**config.mk**
```make
export PLATFORM = asap7
export DESIGN_NAME = airi5c_rf_wr_arbiter_flat
export DESIGN_NICKNAME = d
export VERILOG_FILES = /design/src/rtl/airi5c_rf_wr_arbiter_pkg.sv /design/src/rtl/airi5c_rf_wr_arbiter_if.sv /design/src/rtl/airi5c_rr_arb2.sv /design/src/rtl/airi5c_rf_wr_arbiter.sv /design/src/flat_wrapper.sv
export SDC_FILE = /design/constraint.sdc
export NUM_CORES = 1
export LEC_CHECK = 0
export ABC_AREA = 1
export BUFFER_PORTS_ARGS = -buffer_cell BUFx3_ASAP7_75t_R
export CORE_MARGIN = 1
export CORE_UTILIZATION = 30
export CORNER = BC
export CTS_CLUSTER_DIAMETER = 25
export DETAILED_ROUTE_END_ITERATION = 16
export PLACE_DENSITY = 0.6
export SYNTH_ARGS = -nofsm -noshare
export SYNTH_HDL_FRONTEND = slang
export SYNTH_HIERARCHICAL = 1
export SYNTH_MINIMUM_KEEP_SIZE = 0
export SYNTH_SLANG_ARGS = --single-unit
```
**constraint.sdc**
```tcl
# times in ps, capacitances in fF
create_clock -name clk_i -period 320 [get_ports clk_i]
set_input_delay 32 -clock clk_i [delete_from_list [all_inputs] [get_ports clk_i]]
set_output_delay 32 -clock clk_i [all_outputs]
set_load 2 [all_outputs]
```
**src/rtl/airi5c_rf_wr_arbiter_pkg.sv**
```systemverilog
// Shared definitions for the register-file write-port arbiter: widths,
// sequencer state encoding and requester identifiers.
package airi5c_rf_wr_arbiter_pkg;

  localparam int unsigned REG_ADDR_WIDTH = 5;
  localparam int unsigned XPR_LEN        = 32;

  localparam int unsigned ADDR_W = REG_ADDR_WIDTH;
  localparam int unsigned DATA_W = XPR_LEN;

  typedef enum logic {
    ARB_IDLE,
    ARB_PAIR_HI
  } arb_state_t;

  typedef enum logic [1:0] {
    REQ_NONE,
    REQ_DM,
    REQ_LL,
    REQ_PL
  } req_id_t;

endpackage

```
**src/rtl/airi5c_rf_wr_arbiter_if.sv**
```systemverilog
// Request handshakes of the three write sources plus the register-file write
// port. The arbiter uses the slave view, requesters/register file the master view.
interface airi5c_rf_wr_arbiter_if #(
  parameter int unsigned ADDR_W = 5,
  parameter int unsigned DATA_W = 32
);
  logic              dm_valid_i;
  logic              dm_ready_o;
  logic [ADDR_W-1:0] dm_wa_i;
  logic [DATA_W-1:0] dm_wd_i;
  logic              dm_fpu_i;

  logic              ll_valid_i;
  logic              ll_ready_o;
  logic [ADDR_W-1:0] ll_wa_i;
  logic [DATA_W-1:0] ll_wd_i;
  logic [DATA_W-1:0] ll_wd2_i;
  logic              ll_pair_i;
  logic              ll_fpu_i;

  logic              pl_valid_i;
  logic              pl_ready_o;
  logic [ADDR_W-1:0] pl_wa_i;
  logic [DATA_W-1:0] pl_wd_i;
  logic [DATA_W-1:0] pl_wd2_i;
  logic              pl_pair_i;
  logic              pl_fpu_i;

  logic              wen_o;
  logic [ADDR_W-1:0] wa_o;
  logic [DATA_W-1:0] wd_o;
  logic              sel_fpu_o;
  logic              busy_o;
  logic              err_o;

  modport slave (
    input  dm_valid_i, dm_wa_i, dm_wd_i, dm_fpu_i,
    input  ll_valid_i, ll_wa_i, ll_wd_i, ll_wd2_i, ll_pair_i, ll_fpu_i,
    input  pl_valid_i, pl_wa_i, pl_wd_i, pl_wd2_i, pl_pair_i, pl_fpu_i,
    output dm_ready_o, ll_ready_o, pl_ready_o,
    output wen_o, wa_o, wd_o, sel_fpu_o, busy_o, err_o
  );

  modport master (
    output dm_valid_i, dm_wa_i, dm_wd_i, dm_fpu_i,
    output ll_valid_i, ll_wa_i, ll_wd_i, ll_wd2_i, ll_pair_i, ll_fpu_i,
    output pl_valid_i, pl_wa_i, pl_wd_i, pl_wd2_i, pl_pair_i, pl_fpu_i,
    input  dm_ready_o, ll_ready_o, pl_ready_o,
    input  wen_o, wa_o, wd_o, sel_fpu_o, busy_o, err_o
  );
endinterface

```
**src/rtl/airi5c_rr_arb2.sv**
```systemverilog
// Two-way selector with pointer register: round-robin when RR_EN=1,
// fixed a-over-b priority otherwise. Pointer 0 favours a, 1 favours b.
module airi5c_rr_arb2 #(
  parameter bit RR_EN = 1'b0
) (
  input  logic clk,
  input  logic rst,
  input  logic req_a,
  input  logic req_b,
  input  logic adv,
  output logic gnt_a,
  output logic gnt_b
);
  logic ptr;
  logic prefer_b;

  assign prefer_b = RR_EN & ptr;
  assign gnt_a    = req_a & (~req_b | ~prefer_b);
  assign gnt_b    = req_b & (~req_a |  prefer_b);

  // Pointer moves to the requester that was not just served.
  always_ff @(posedge clk) begin
    if (rst) begin
      ptr <= 1'b0;
    end else if (adv && gnt_a) begin
      ptr <= 1'b1;
    end else if (adv && gnt_b) begin
      ptr <= 1'b0;
    end
  end
endmodule

```
**src/rtl/airi5c_rf_wr_arbiter.sv**
```systemverilog
// Register-file write-port arbiter and 64-bit pair sequencer (dm > ll/pl).
// Define AIRI5C_RF_ARB_RR_EN for round-robin between ll and pl.
module airi5c_rf_wr_arbiter
  import airi5c_rf_wr_arbiter_pkg::*;
#(
  parameter int unsigned ADDR_W = REG_ADDR_WIDTH,
  parameter int unsigned DATA_W = XPR_LEN
) (
  input  logic                   clk_i,
  input  logic                   rst_i,
  airi5c_rf_wr_arbiter_if.slave  bus
);
`ifdef AIRI5C_RF_ARB_RR_EN
  localparam bit RR_EN = 1'b1;
`else
  localparam bit RR_EN = 1'b0;
`endif

  arb_state_t        state, state_next;
  req_id_t           gnt;
  logic              ll_gnt, pl_gnt, arb_adv;

  logic [ADDR_W-1:0] sel_wa;
  logic [DATA_W-1:0] sel_wd, sel_wd2;
  logic              sel_pair, sel_fpu;
  logic              transfer, pair_ok, is_x0;

  logic              wen, sel_fpu_q, busy, err;
  logic [ADDR_W-1:0] wa, hi_wa;
  logic [DATA_W-1:0] wd, hi_wd;

  assign arb_adv = (state == ARB_IDLE) && !bus.dm_valid_i;

  airi5c_rr_arb2 #(
    .RR_EN (RR_EN)
  ) u_ll_pl_arb (
    .clk   (clk_i),
    .rst   (rst_i),
    .req_a (bus.ll_valid_i),
    .req_b (bus.pl_valid_i),
    .adv   (arb_adv),
    .gnt_a (ll_gnt),
    .gnt_b (pl_gnt)
  );

  always_ff @(posedge clk_i) begin
    if (rst_i) begin
      state <= ARB_IDLE;
    end else begin
      state <= state_next;
    end
  end

  always_comb begin
    state_next = state;
    unique case (state)
      ARB_IDLE:    if (transfer && sel_pair && pair_ok) state_next = ARB_PAIR_HI;
      ARB_PAIR_HI: state_next = ARB_IDLE;
      default:     state_next = ARB_IDLE;
    endcase
  end

  always_comb begin
    gnt = REQ_NONE;
    if (state == ARB_IDLE) begin
      if (bus.dm_valid_i) begin
        gnt = REQ_DM;
      end else if (ll_gnt) begin
        gnt = REQ_LL;
      end else if (pl_gnt) begin
        gnt = REQ_PL;
      end
    end
  end

  assign bus.dm_ready_o = (gnt == REQ_DM);
  assign bus.ll_ready_o = (gnt == REQ_LL);
  assign bus.pl_ready_o = (gnt == REQ_PL);
  assign transfer       = (gnt != REQ_NONE);

  always_comb begin
    sel_wa   = '0;
    sel_wd   = '0;
    sel_wd2  = '0;
    sel_pair = 1'b0;
    sel_fpu  = 1'b0;
    unique case (gnt)
      REQ_DM: begin
        sel_wa  = bus.dm_wa_i;
        sel_wd  = bus.dm_wd_i;
        sel_fpu = bus.dm_fpu_i;
      end
      REQ_LL: begin
        sel_wa   = bus.ll_wa_i;
        sel_wd   = bus.ll_wd_i;
        sel_wd2  = bus.ll_wd2_i;
        sel_pair = bus.ll_pair_i;
        sel_fpu  = bus.ll_fpu_i;
      end
      REQ_PL: begin
        sel_wa   = bus.pl_wa_i;
        sel_wd   = bus.pl_wd_i;
        sel_wd2  = bus.pl_wd2_i;
        sel_pair = bus.pl_pair_i;
        sel_fpu  = bus.pl_fpu_i;
      end
      default: ;
    endcase
  end

  assign pair_ok = !sel_fpu && !sel_wa[0];
  assign is_x0   = !sel_fpu && (sel_wa == '0);

  // wa/wd/sel_fpu only move on an actual write so suppressed writes leave them unchanged.
  always_ff @(posedge clk_i) begin
    if (rst_i) begin
      wen       <= 1'b0;
      wa        <= '0;
      wd        <= '0;
      sel_fpu_q <= 1'b0;
      busy      <= 1'b0;
      err       <= 1'b0;
      hi_wa     <= '0;
      hi_wd     <= '0;
    end else begin
      wen  <= 1'b0;
      busy <= 1'b0;
      err  <= 1'b0;
      if (state == ARB_PAIR_HI) begin
        wen       <= 1'b1;
        wa        <= hi_wa;
        wd        <= hi_wd;
        sel_fpu_q <= 1'b0;
      end else if (transfer) begin
        if (sel_pair && !pair_ok) begin
          err <= 1'b1;
        end else begin
          if (sel_pair) begin
            busy  <= 1'b1;
            hi_wa <= {sel_wa[ADDR_W-1:1], 1'b1};
            hi_wd <= sel_wd2;
          end
          if (!is_x0) begin
            wen       <= 1'b1;
            wa        <= sel_wa;
            wd        <= sel_wd;
            sel_fpu_q <= sel_fpu;
          end
        end
      end
    end
  end

  assign bus.wen_o     = wen;
  assign bus.wa_o      = wa;
  assign bus.wd_o      = wd;
  assign bus.sel_fpu_o = sel_fpu_q;
  assign bus.busy_o    = busy;
  assign bus.err_o     = err;
endmodule

```
**src/flat_wrapper.sv**
```systemverilog
// flat-port wrapper written by rule: the top's interface ports become plain ports
module airi5c_rf_wr_arbiter_flat import airi5c_rf_wr_arbiter_pkg::*;
#(
  parameter int unsigned ADDR_W = REG_ADDR_WIDTH,
  parameter int unsigned DATA_W = XPR_LEN
)
  (clk_i, rst_i, bus_dm_valid_i, bus_dm_wa_i, bus_dm_wd_i, bus_dm_fpu_i, bus_ll_valid_i, bus_ll_wa_i, bus_ll_wd_i, bus_ll_wd2_i, bus_ll_pair_i, bus_ll_fpu_i, bus_pl_valid_i, bus_pl_wa_i, bus_pl_wd_i, bus_pl_wd2_i, bus_pl_pair_i, bus_pl_fpu_i, bus_dm_ready_o, bus_ll_ready_o, bus_pl_ready_o, bus_wen_o, bus_wa_o, bus_wd_o, bus_sel_fpu_o, bus_busy_o, bus_err_o);
  airi5c_rf_wr_arbiter_if #(.ADDR_W(ADDR_W), .DATA_W(DATA_W)) bus_i ();
  input  logic clk_i;
  input  logic rst_i;
  input wire logic [$bits(bus_i.dm_valid_i)-1:0] bus_dm_valid_i;
  input wire logic [$bits(bus_i.dm_wa_i)-1:0] bus_dm_wa_i;
  input wire logic [$bits(bus_i.dm_wd_i)-1:0] bus_dm_wd_i;
  input wire logic [$bits(bus_i.dm_fpu_i)-1:0] bus_dm_fpu_i;
  input wire logic [$bits(bus_i.ll_valid_i)-1:0] bus_ll_valid_i;
  input wire logic [$bits(bus_i.ll_wa_i)-1:0] bus_ll_wa_i;
  input wire logic [$bits(bus_i.ll_wd_i)-1:0] bus_ll_wd_i;
  input wire logic [$bits(bus_i.ll_wd2_i)-1:0] bus_ll_wd2_i;
  input wire logic [$bits(bus_i.ll_pair_i)-1:0] bus_ll_pair_i;
  input wire logic [$bits(bus_i.ll_fpu_i)-1:0] bus_ll_fpu_i;
  input wire logic [$bits(bus_i.pl_valid_i)-1:0] bus_pl_valid_i;
  input wire logic [$bits(bus_i.pl_wa_i)-1:0] bus_pl_wa_i;
  input wire logic [$bits(bus_i.pl_wd_i)-1:0] bus_pl_wd_i;
  input wire logic [$bits(bus_i.pl_wd2_i)-1:0] bus_pl_wd2_i;
  input wire logic [$bits(bus_i.pl_pair_i)-1:0] bus_pl_pair_i;
  input wire logic [$bits(bus_i.pl_fpu_i)-1:0] bus_pl_fpu_i;
  output wire logic [$bits(bus_i.dm_ready_o)-1:0] bus_dm_ready_o;
  output wire logic [$bits(bus_i.ll_ready_o)-1:0] bus_ll_ready_o;
  output wire logic [$bits(bus_i.pl_ready_o)-1:0] bus_pl_ready_o;
  output wire logic [$bits(bus_i.wen_o)-1:0] bus_wen_o;
  output wire logic [$bits(bus_i.wa_o)-1:0] bus_wa_o;
  output wire logic [$bits(bus_i.wd_o)-1:0] bus_wd_o;
  output wire logic [$bits(bus_i.sel_fpu_o)-1:0] bus_sel_fpu_o;
  output wire logic [$bits(bus_i.busy_o)-1:0] bus_busy_o;
  output wire logic [$bits(bus_i.err_o)-1:0] bus_err_o;
  assign bus_i.dm_valid_i = bus_dm_valid_i;
  assign bus_i.dm_wa_i = bus_dm_wa_i;
  assign bus_i.dm_wd_i = bus_dm_wd_i;
  assign bus_i.dm_fpu_i = bus_dm_fpu_i;
  assign bus_i.ll_valid_i = bus_ll_valid_i;
  assign bus_i.ll_wa_i = bus_ll_wa_i;
  assign bus_i.ll_wd_i = bus_ll_wd_i;
  assign bus_i.ll_wd2_i = bus_ll_wd2_i;
  assign bus_i.ll_pair_i = bus_ll_pair_i;
  assign bus_i.ll_fpu_i = bus_ll_fpu_i;
  assign bus_i.pl_valid_i = bus_pl_valid_i;
  assign bus_i.pl_wa_i = bus_pl_wa_i;
  assign bus_i.pl_wd_i = bus_pl_wd_i;
  assign bus_i.pl_wd2_i = bus_pl_wd2_i;
  assign bus_i.pl_pair_i = bus_pl_pair_i;
  assign bus_i.pl_fpu_i = bus_pl_fpu_i;
  assign bus_dm_ready_o = bus_i.dm_ready_o;
  assign bus_ll_ready_o = bus_i.ll_ready_o;
  assign bus_pl_ready_o = bus_i.pl_ready_o;
  assign bus_wen_o = bus_i.wen_o;
  assign bus_wa_o = bus_i.wa_o;
  assign bus_wd_o = bus_i.wd_o;
  assign bus_sel_fpu_o = bus_i.sel_fpu_o;
  assign bus_busy_o = bus_i.busy_o;
  assign bus_err_o = bus_i.err_o;
  airi5c_rf_wr_arbiter #(.ADDR_W(ADDR_W), .DATA_W(DATA_W)) u_core (.clk_i(clk_i), .rst_i(rst_i), .bus(bus_i));
endmodule
```
==> impl_metrics.env, run 1 <==
export IMPL_status="finished clean"
export IMPL_drive_gt1_share_pct=53.2
export IMPL_rr_startpoint="u_core/state"
export IMPL_nets=941
export IMPL_slew_headroom_pct=48.2
export IMPL_cp_max_fo=26
export IMPL_drv_cap=0
export IMPL_fin_cells=875
export IMPL_initial_core_util_pct=30.7
export IMPL_slowest_stage="DFFHQNx2"
export IMPL_power_density_nw_per_um2=11600
export IMPL_reg2reg_depth=11
export IMPL_design_core_area_um2=240
export IMPL_whs_endpoint="u_core/bus.err_o"
export IMPL_ys_ff_latch=79
export IMPL_synthFlopType="DFFHQNx1"
export IMPL_worstSetupStartpoint="u_core/state"
export IMPL_first_iter_violations=101
export IMPL_grtUsageTotal_pct=7.41
export IMPL_syn_nets=738
export IMPL_m4_length_um=171
export IMPL_async_flop_share_pct=0
export IMPL_hpwl_um=1460
export IMPL_cpPeakStageDelay_ps=48
export IMPL_port_buffers=228
export IMPL_cp_required_ps=360
export IMPL_ir_drop_uv=2970
export IMPL_io_pins=229
export IMPL_root_buffer="BUFx4"
export IMPL_skew_ps=3.56
export IMPL_dp_slack_ps=22.4
export IMPL_holdPathStages=3
export IMPL_diodes=0
export IMPL_grt_pass1_wl_um=2990
export IMPL_fin_ws_ps=39.0
export IMPL_dp_cells=857
export IMPL_dieArea_um2=313
export IMPL_die_y_um=17.7
export IMPL_viasPerCell=6.66
export IMPL_die_width_um=17.7
export IMPL_syn2layout_area_growth_pct=29.8
export IMPL_start_kind="register"
export IMPL_finalHoldViolCount=0
export IMPL_rows=57
export IMPL_clock_sinks=79
export IMPL_cts_tree="built"
export IMPL_ys_seq_area_share_pct=31.2
export IMPL_ys_types=26
export IMPL_post_cts_setup_buffers=0
export IMPL_firstDrtPassIters=3
export IMPL_highest_signal_layer="M5"
export IMPL_hold_path_class="in2reg"
export IMPL_grt_pass1_vias=5772
export IMPL_tightest_slew_ps=166
export IMPL_reg2reg_slack_ps=39
export IMPL_m3_length_um=828
export IMPL_min_from="bus_pl_pair_i"
export IMPL_detail_route_antenna_nets=0
export IMPL_rsz0062_at_grt="no"
export IMPL_place_congestion=0.530
export IMPL_synth_yosys_warnings=34
export IMPL_clkLatencyLatePin_ps=48
export IMPL_drc_errors=0
export IMPL_syn_avg_cell_area_um2=0.133
export IMPL_worst_setup_path_type="reg2reg"
export IMPL_rr_endpoint="u_core/bus.wd_o[2]"
export IMPL_clk_pin_slew_ps=18
export IMPL_cts_resized=0
export IMPL_grt_max_degree=65
export IMPL_critPathArrivalTime_ps=321
export IMPL_period_minus_slack_ps=281
export IMPL_numCtsBuffers=9
export IMPL_wirelength_um=1910
export IMPL_m2_length_um=785
export IMPL_leakage_nw=60.0
export IMPL_critical_path_cell_chain="BUFx3 > NAND2x1 > NOR2x2 > AOI21x1 > NAND2x1 > NOR2x2 > OAI21x1 > NAND3x2 > BUFx6f > OAI21x1 > NOR2x1"
export IMPL_syn_area_um2=73.8
export IMPL_max_freq_mhz=3560
export IMPL_cts_htree_levels=3
export IMPL_max_clock_path_buffers=2
export IMPL_period_share_pct=87.8
export IMPL_ctsHoldBuffers=1
export IMPL_grt_overflow=0
export IMPL_wl_per_cell_um=2.19
export IMPL_synthCells=553
export IMPL_tns_ps=0
export IMPL_nFillCells=1197
export IMPL_report_final_slew_viol_count=0
export IMPL_setup_violations=0
export IMPL_num_vias=5829
export IMPL_critPathCaptureType="register"
## power breakdown
part | total [mW] | internal [mW] | switching, mW | leakage, nW
clock | 0.277 | 0.140 | 0.137 | 1.61
combinational | 0.400 | 0.211 | 0.189 | 45.5
sequential | 0.432 | 0.420 | 0.0122 | 12.9
total | 1.11 | 0.771 | 0.338 | 60.0
## per-stage QoR
stage	hold slack, ps	cell area (µm²)	total power, mW	utilization (%)
floorplan	34.4	73.8	0.736	-
global placement	35.5	93.7	0.848	39.0
detailed placement	35.9	93.7	0.849	39.0
CTS	0.515	95.7	1.12	39.9
global route	3.04	95.8	1.15	39.9
finish	4.72	95.8	1.11	39.9
## layout make-up
| type | instances | area [µm²] | share of cell area, % |
|---|---|---|---|
| multi-input combinational | 365 | 43.2 | 45.1 |
| timing repair buffer | 246 | 21.8 | 22.7 |
| clock buffer | 12 | 1.66 | 1.74 |
| inverter | 55 | 2.49 | 2.60 |
| sequential | 79 | 23.1 | 24.1 |
| tap | 114 | 3.32 | 3.47 |
| clock inverter | 4 | 0.292 | 0.304 |
## critical path: cells and delay by family, from the launching register on
family | cells | cell delay [ps]
compound gates | 3 | 44
simple gates | 6 | 107
flops | 1 | 48
buf+inv | 2 | 56
## layer usage
layer	vias up	global-route usage (%)
M1	2353	-
M2	3005	16.6
M3	334	13.3
M4	137	3.04
M5	0	3.69
M6	0	0
M7	-	0
## state kept, by name, summed over array words and instances (netlist names)
register	count
u_core/bus.busy_o	1
u_core/bus.wen_o	1
u_core/hi_wd	32
u_core/bus.wd_o	32
u_core/bus.err_o	1
u_core/bus.sel_fpu_o	1
u_core/hi_wa	5
u_core/bus.wa_o	5
u_core/state	1
## layout by cell type (no fill, tap or decap), types with 3 or more instances in the layout
cell	n
BUFx3	239
DFFHQNx1	78
INVx1	51
OAI21x1	43
NAND2x1	40
AND3x1	37
OA21x2	36
OA211x2	33
AO32x1	32
AOI221x1	32
NOR2x2	25
NOR2x1	24
AND2x4	21
AND2x2	18
BUFx4	9
AOI21x1	8
NAND3x1	5
BUFx6f	5
INVx3	4
NAND2x2	4
AO21x1	4
BUFx2	3
INVx2	3
## synthesized netlist by cell type (2+ instances only)
library cell / count / area (µm²)
AND2x2: 18 / 1.57
AND2x4: 21 / 3.06
AND3x1: 37 / 3.24
AO21x1: 4 / 0.350
AO32x1: 32 / 3.73
AOI21x1: 8 / 0.933
AOI221x1: 32 / 6.53
BUFx12f: 5 / 1.31
BUFx2: 43 / 3.13
BUFx3: 3 / 0.262
BUFx6f: 3 / 0.437
DFFHQNx1: 79 / 23.0
INVx1: 52 / 2.27
INVx2: 2 / 0.117
NAND2x1: 40 / 3.50
NAND2x2: 4 / 0.583
NAND3x1: 5 / 0.802
NOR2x1: 25 / 2.19
NOR2x2: 24 / 3.50
OA211x2: 33 / 3.85
OA21x2: 36 / 3.67
OAI21x1: 43 / 5.02
## how the worst max path moves through the flow
stage / to / slack [ps]
after floorplan: u_core/bus.wd_o[15] / 85
after global placement: u_core/bus.wd_o[12] / 25
after detailed placement: u_core/bus.wd_o[31] / 22
after CTS: u_core/bus.wd_o[2] / 41
after global routing: u_core/bus.wd_o[2] / 25
final: u_core/bus.wd_o[2] / 39
## cell families (layout without fill, tap and decap cells)
| kind of cell | after synthesis | after routing | share of synthesized area, % |
|---|---|---|---|
| AOI/OAI and AO/OA | 189 | 189 | 32.8 |
| buffers and inverters | 109 | 317 | 10.3 |
| DFF | 79 | 79 | 31.2 |
| and+or+nand+nor | 176 | 176 | 25.6 |
No activity file was read; power rests on OpenSTA's default activity.
==> run 2, diff against run 1 <==
--- a/config.mk
+++ b/config.mk
@@ -7,11 +7,13 @@
 export LEC_CHECK = 0
 export ABC_AREA = 1
 export BUFFER_PORTS_ARGS = -buffer_cell BUFx3_ASAP7_75t_R
+export CORE_ASPECT_RATIO = 0.9
 export CORE_MARGIN = 1
 export CORE_UTILIZATION = 30
 export CORNER = BC
 export CTS_CLUSTER_DIAMETER = 25
 export DETAILED_ROUTE_END_ITERATION = 16
+export GPL_TIMING_DRIVEN = 0
 export PLACE_DENSITY = 0.6
 export SYNTH_ARGS = -nofsm -noshare
 export SYNTH_HDL_FRONTEND = slang
==> constraint.sdc (replaced) <==
# times in ps, capacitances in fF
create_clock -name clk_i -period 320 [get_ports clk_i]
set_input_delay 64 -clock clk_i [delete_from_list [all_inputs] [get_ports clk_i]]
set_output_delay 64 -clock clk_i [all_outputs]
set_load 2 [all_outputs]
==> run 2 against run 1 <==
  * Core utilization rose by 1.1 points
  * Via count rose by 5.9%
  * Largest power group unchanged
  * Worst hold slack improved by 22 ps
  * Clock-buffer cell count rose by 1
  * Worst setup slack got worse by 6.7 ps
  * Critical endpoint is now bus_ll_ready_o
  * Non-clock buffer count rose by 35
  * Routed wire length rose by 11%
==> impl_metrics.env, run 2 (same netlist as run 1, synthesis figures left out) <==
export IMPL_power_density_nw_per_um2=11300
export IMPL_diodes=0
export IMPL_rr_startpoint="u_core/state"
export IMPL_initial_core_util_pct=30.7
export IMPL_ir_drop_uv=3180
export IMPL_leakage_nw=62.9
export IMPL_status="finished clean"
export IMPL_design_core_area_um2=240
export IMPL_grt_pass1_wl_um=3200
export IMPL_worst_setup_path_type="reg2out"
export IMPL_nets=976
export IMPL_max_freq_mhz=3480
export IMPL_ctsHoldBuffers=0
export IMPL_power_switching_mw=0.342
export IMPL_crit_cells=6
export IMPL_report_final_slew_viol_count=0
export IMPL_rsz0062_at_grt="no"
export IMPL_drv_cap=0
export IMPL_crit_top_cell="BUFx2"
export IMPL_finalHoldViolCount=0
export IMPL_port_buffers=227
export IMPL_max_clock_path_buffers=2
export IMPL_firstDrtPassIters=4
export IMPL_period_share_pct=89.9
export IMPL_crit_family="buffers and inverters"
export IMPL_clock_sinks=79
export IMPL_cp_required_ps=256
export IMPL_num_vias=6172
export IMPL_internal_power_mw=0.772
export IMPL_cts_tree="built"
export IMPL_final_util_pct=41.0
export IMPL_layout_common_cells="230 x BUFx3, 79 x DFFHQNx1, 52 x INVx1"
export IMPL_cp_max_fo=10
export IMPL_tightest_slew_ps=56.9
export IMPL_critPathCaptureType="output port"
export IMPL_fin_cells=903
export IMPL_rows=54
export IMPL_first_iter_violations=86
export IMPL_pwr_share_clk_pct=23.1
export IMPL_reg2reg_depth=14
export IMPL_viasPerCell=6.83
export IMPL_drc_errors=0
export IMPL_setup_violations=0
export IMPL_reg2reg_slack_ps=65
export IMPL_critical_path_cell_chain="BUFx6f > NAND2x1 > NOR2x1 > BUFx2 > BUFx2 > BUFx3"
export IMPL_p_sw_share_pct=30.7
export IMPL_start_kind="register"
export IMPL_rr_endpoint="u_core/bus.wd_o[22]"
export IMPL_grt_pass1_vias=5987
export IMPL_wl_per_cell_um=2.36
export IMPL_io_pins=229
export IMPL_numCtsBuffers=9
export IMPL_worstSetupStartpoint="u_core/state"
export IMPL_cts_resized=0
export IMPL_drive_gt1_share_pct=54.8
export IMPL_grt_max_degree=13
export IMPL_period_minus_slack_ps=288
export IMPL_hold_path_class="in2reg"
export IMPL_root_buffer="BUFx4"
export IMPL_post_cts_setup_buffers=0
export IMPL_cpPeakStageDelay_ps=39
export IMPL_grtUsageTotal_pct=8.22
export IMPL_clkLatencyLatePin_ps=48
export IMPL_endpoint="bus_ll_ready_o"
export IMPL_skew_ps=3.20
export IMPL_hpwl_um=1720
export IMPL_detail_route_antenna_nets=0
export IMPL_slowest_stage="DFFHQNx1"
export IMPL_p_seq_share_pct=38.8
export IMPL_die_y_um=16.9
export IMPL_syn2layout_area_growth_pct=33.5
export IMPL_dp_cells=888
export IMPL_tns_ps=0
export IMPL_critPathBufInv=4
export IMPL_cts_htree_levels=3
export IMPL_slew_headroom_pct=82.2
export IMPL_wirelength_um=2130
export IMPL_critPathArrivalTime_ps=224
export IMPL_combinationalPowerShare_pct=38.1
export IMPL_grt_overflow=0
export IMPL_die_width_um=18.5
export IMPL_clk_pin_slew_ps=19
export IMPL_place_congestion=0.548
export IMPL_final_common_cell="BUFx3"
export IMPL_dieArea_um2=313
[run 2: cell count changes in the layout (fill, tap and decap cells not counted), moves of 2 or more]
cell	delta
BUFx3	-9
INVx3	-2
BUFx6f	-2
BUFx2	+41
BUFx12f	+5
[run 2: how the worst min path moves through the flow]
stage	from	end	slack, ps	cells after the start
after global routing	rst_i	u_core/hi_wa[0]	26	2
after detailed placement	u_core/hi_wa[0]	u_core/hi_wa[0]	36	1
after CTS	rst_i	u_core/hi_wa[0]	26	2
after floorplan	u_core/hi_wa[0]	u_core/hi_wa[0]	34	1
final	rst_i	u_core/hi_wa[0]	27	2
after global placement	u_core/hi_wa[0]	u_core/hi_wa[0]	36	1
[run 2: final cells by class]
type,instances,area (µm²)
Clock buffer,13,1.57
Multi-Input combinational cell,365,43.1
Clock inverter,2,0.146
Fill cell,1211,142
Sequential cell,79,23.0
Inverter,55,2.48
Tap cell,108,3.15
Timing Repair Buffer,227,19.9
Buffer,54,5.15
[run 2: through the flow]
step | instance area (µm²) | hold WS [ps] | total power, mW | worst slack [ps]
finish | 98.5 | 27.2 | 1.11 | 32.3
global route | 98.5 | 25.6 | 1.15 | 20.8
CTS | 98.5 | 26.0 | 1.12 | 30.6
detailed placement | 96.8 | 36.2 | 0.874 | 13.2
global placement | 96.8 | 36.4 | 0.872 | 13.4
floorplan | 73.8 | 34.4 | 0.736 | 52.9
[run 2: power by group through the flow]
stage                     Clock, mW  Sequential, mW  Combinational, mW
final                         0.257           0.433              0.424
after global routing          0.272           0.433              0.444
after CTS                     0.259           0.433              0.428
after detailed placement          0           0.446              0.427
after global placement            0           0.446              0.426
after floorplan                   0           0.445              0.290
[run 2: metal layers]
| metal | vias to the layer above | wire length, µm | track usage, % |
|---|---|---|---|
| M3 | 384 | 899 | 14.6 |
| M1 | 2422 | - | - |
| M4 | 127 | 234 | 3.61 |
| M5 | 4 | 144 | 3.59 |
| M6 | 4 | 0 | 0 |
| M7 | - | 0 | 0 |
| M2 | 3231 | 850 | 18.8 |
==> run 3, diff against run 2 <==
--- a/config.mk
+++ b/config.mk
@@ -15,6 +15,7 @@
 export DETAILED_ROUTE_END_ITERATION = 16
 export GPL_TIMING_DRIVEN = 0
 export PLACE_DENSITY = 0.6
+export REMOVE_ABC_BUFFERS = 1
 export SYNTH_ARGS = -nofsm -noshare
 export SYNTH_HDL_FRONTEND = slang
 export SYNTH_HIERARCHICAL = 1
==> run 3 against run 2 <==
  * Fmax down 9.6%
  * Global-route usage up 0.27 points
  * Combinational power up 2%
  * Clock-buffer cell count up 1
  * Total power up 6.8%
  * Non-clock buffer count down 18
  * Clock power up 26%
  * Via count about the same
  * First-iteration DRC count up 4.7%
  * Die area unchanged
  * Critical endpoint unchanged
  * Largest cell class unchanged
  * Largest power group is now combinational cells
==> impl_metrics.env, run 3 (same netlist as run 1, synthesis figures left out) <==
export IMPL_status="finished clean"
export IMPL_pwr_share_clk_pct=27.3
export IMPL_cp_max_fo=38
export IMPL_layout_common_cells="243 x BUFx3, 78 x DFFHQNx1, 51 x INVx1"
export IMPL_first_iter_violations=90
export IMPL_numCtsBuffers=9
export IMPL_skew_ps=3.88
export IMPL_drv_cap=0
export IMPL_detail_route_antenna_nets=0
export IMPL_critPathArrivalTime_ps=254
export IMPL_p_seq_share_pct=36.3
export IMPL_num_vias=6176
export IMPL_dp_slack_ps=-168
export IMPL_max_clock_path_buffers=2
export IMPL_wl_per_cell_um=2.48
export IMPL_final_common_cell="BUFx3"
export IMPL_start_kind="register"
export IMPL_period_share_pct=99.5
export IMPL_place_congestion=0.515
export IMPL_rsz0062_at_grt="yes"
export IMPL_drive_gt1_share_pct=54.3
export IMPL_setup_violations=0
export IMPL_leakage_nw=66.6
export IMPL_internal_power_mw=0.836
export IMPL_rows=54
export IMPL_cts_htree_levels=3
export IMPL_grt_max_degree=41
export IMPL_viasPerCell=6.92
export IMPL_max_freq_mhz=3140
export IMPL_port_buffers=228
export IMPL_power_density_nw_per_um2=11800
export IMPL_root_buffer="BUFx4"
export IMPL_grtUsageTotal_pct=8.49
export IMPL_die_width_um=18.5
export IMPL_drc_errors=0
export IMPL_cpPeakStageDelay_ps=63
export IMPL_crit_family="buffers and inverters"
export IMPL_combinationalPowerShare_pct=36.4
export IMPL_nets=965
export IMPL_hpwl_um=1340
export IMPL_slowest_stage="DFFHQNx3"
export IMPL_design_core_area_um2=240
export IMPL_multiInputGateArea_um2=44.0
export IMPL_firstDrtPassIters=3
export IMPL_dieArea_um2=313
export IMPL_die_y_um=16.9
export IMPL_finalHoldViolCount=0
export IMPL_nFillCells=1208
export IMPL_clkLatencyLatePin_ps=49
export IMPL_syn2layout_area_growth_pct=36.1
export IMPL_clk_pin_slew_ps=21
export IMPL_diodes=0
export IMPL_power_switching_mw=0.354
export IMPL_initial_core_util_pct=30.7
export IMPL_final_util_pct=41.8
export IMPL_ctsHoldBuffers=0
export IMPL_ir_drop_uv=4470
export IMPL_critPathCaptureType="output port"
export IMPL_ff_latch_area_um2=23.1
export IMPL_clock_sinks=79
export IMPL_worst_setup_path_type="reg2out"
export IMPL_report_final_slew_viol_count=0
export IMPL_critical_path_cell_chain="BUFx16f > NAND2x2 > NOR2x2 > BUFx6f > BUFx16f > BUFx6f"
export IMPL_grt_pass1_wl_um=3280
export IMPL_hold_path_class="in2reg"
export IMPL_critPathBufInv=4
export IMPL_grt_pass1_vias=6027
export IMPL_cts_tree="built"
export IMPL_fin_ws_ps=1.55
export IMPL_wirelength_um=2220
export IMPL_p_sw_share_pct=29.8
export IMPL_io_pins=229
export IMPL_cp_required_ps=256
export IMPL_grt_overflow=0
export IMPL_slew_headroom_pct=56.7
export IMPL_tightest_slew_ps=139
export IMPL_period_minus_slack_ps=318
-- run 3: changes by cell type in the layout (fill, tap and decap cells not counted), moves of 4 or more --
cell     delta
BUFx6f      +9
BUFx2      -42
BUFx3      +13
BUFx16f     +6
NAND2x2     +4
BUFx12f     -5
-- run 3: power by group through the flow --
stage               clock network [mW]  logic, mW  registers, mW
floorplan                            0      0.283          0.448
global placement                     0      0.433          0.449
detailed placement                   0      0.407          0.448
CTS                              0.332      0.420          0.432
global route                     0.343      0.453          0.433
finish                           0.325      0.433          0.432
-- run 3: final timing paths --
check | from | endpoint | slack [ps] | cells after the start
max | u_core/state | bus_ll_ready_o | 2 | 6
min | rst_i | u_core/hi_wa[0] | 23 | 2
max reg2reg | u_core/state | u_core/bus.wd_o[22] | 18 | 13
min reg2reg | u_core/hi_wa[0] | u_core/hi_wa[0] | 36 | 1
-- run 3: routing by layer --
layer  GRT usage, %  wire [µm]  up-vias  share of wire (%)
M2             19.4        898     3244                 40
M4             3.86        222      132                 10
M7                0          0        -                  0
M5             2.96        134        0                6.0
M3             15.5        963      392                 43
M6                0          0        0                  0
M1                -          -     2408                  -
-- run 3: area by class of cell --
| cell class | instances | share of cell area (%) |
|---|---|---|
| clock inverter | 2 | 0.174 |
| timing repair buffer | 263 | 25.2 |
| multi-input combinational | 372 | 43.8 |
| sequential | 79 | 23.0 |
| clock buffer | 14 | 2.16 |
| tap | 108 | 3.14 |
| inverter | 55 | 2.54 |
-- run 3: per-stage QoR --
stage	std cells	power, mW	instance area (µm²)	setup TNS [ps]	hold slack (ps)
floorplan	499	0.731	68.6	-20200	34.1
global placement	835	0.883	91.7	-30910	35.7
detailed placement	841	0.855	93.7	-10426	36.1
CTS	878	1.19	98.5	0	20.7
global route	893	1.23	100	-5.19	19.7
finish	893	1.19	100	0	22.6
-- run 3: timing repair --
item                                    in CTS  in global routing
pin swaps                                    6                  7
gates resized for setup                      8                  2
endpoints found under the setup margin      80                 48
setup buffers                               14                 13
cloned                                       7                  2
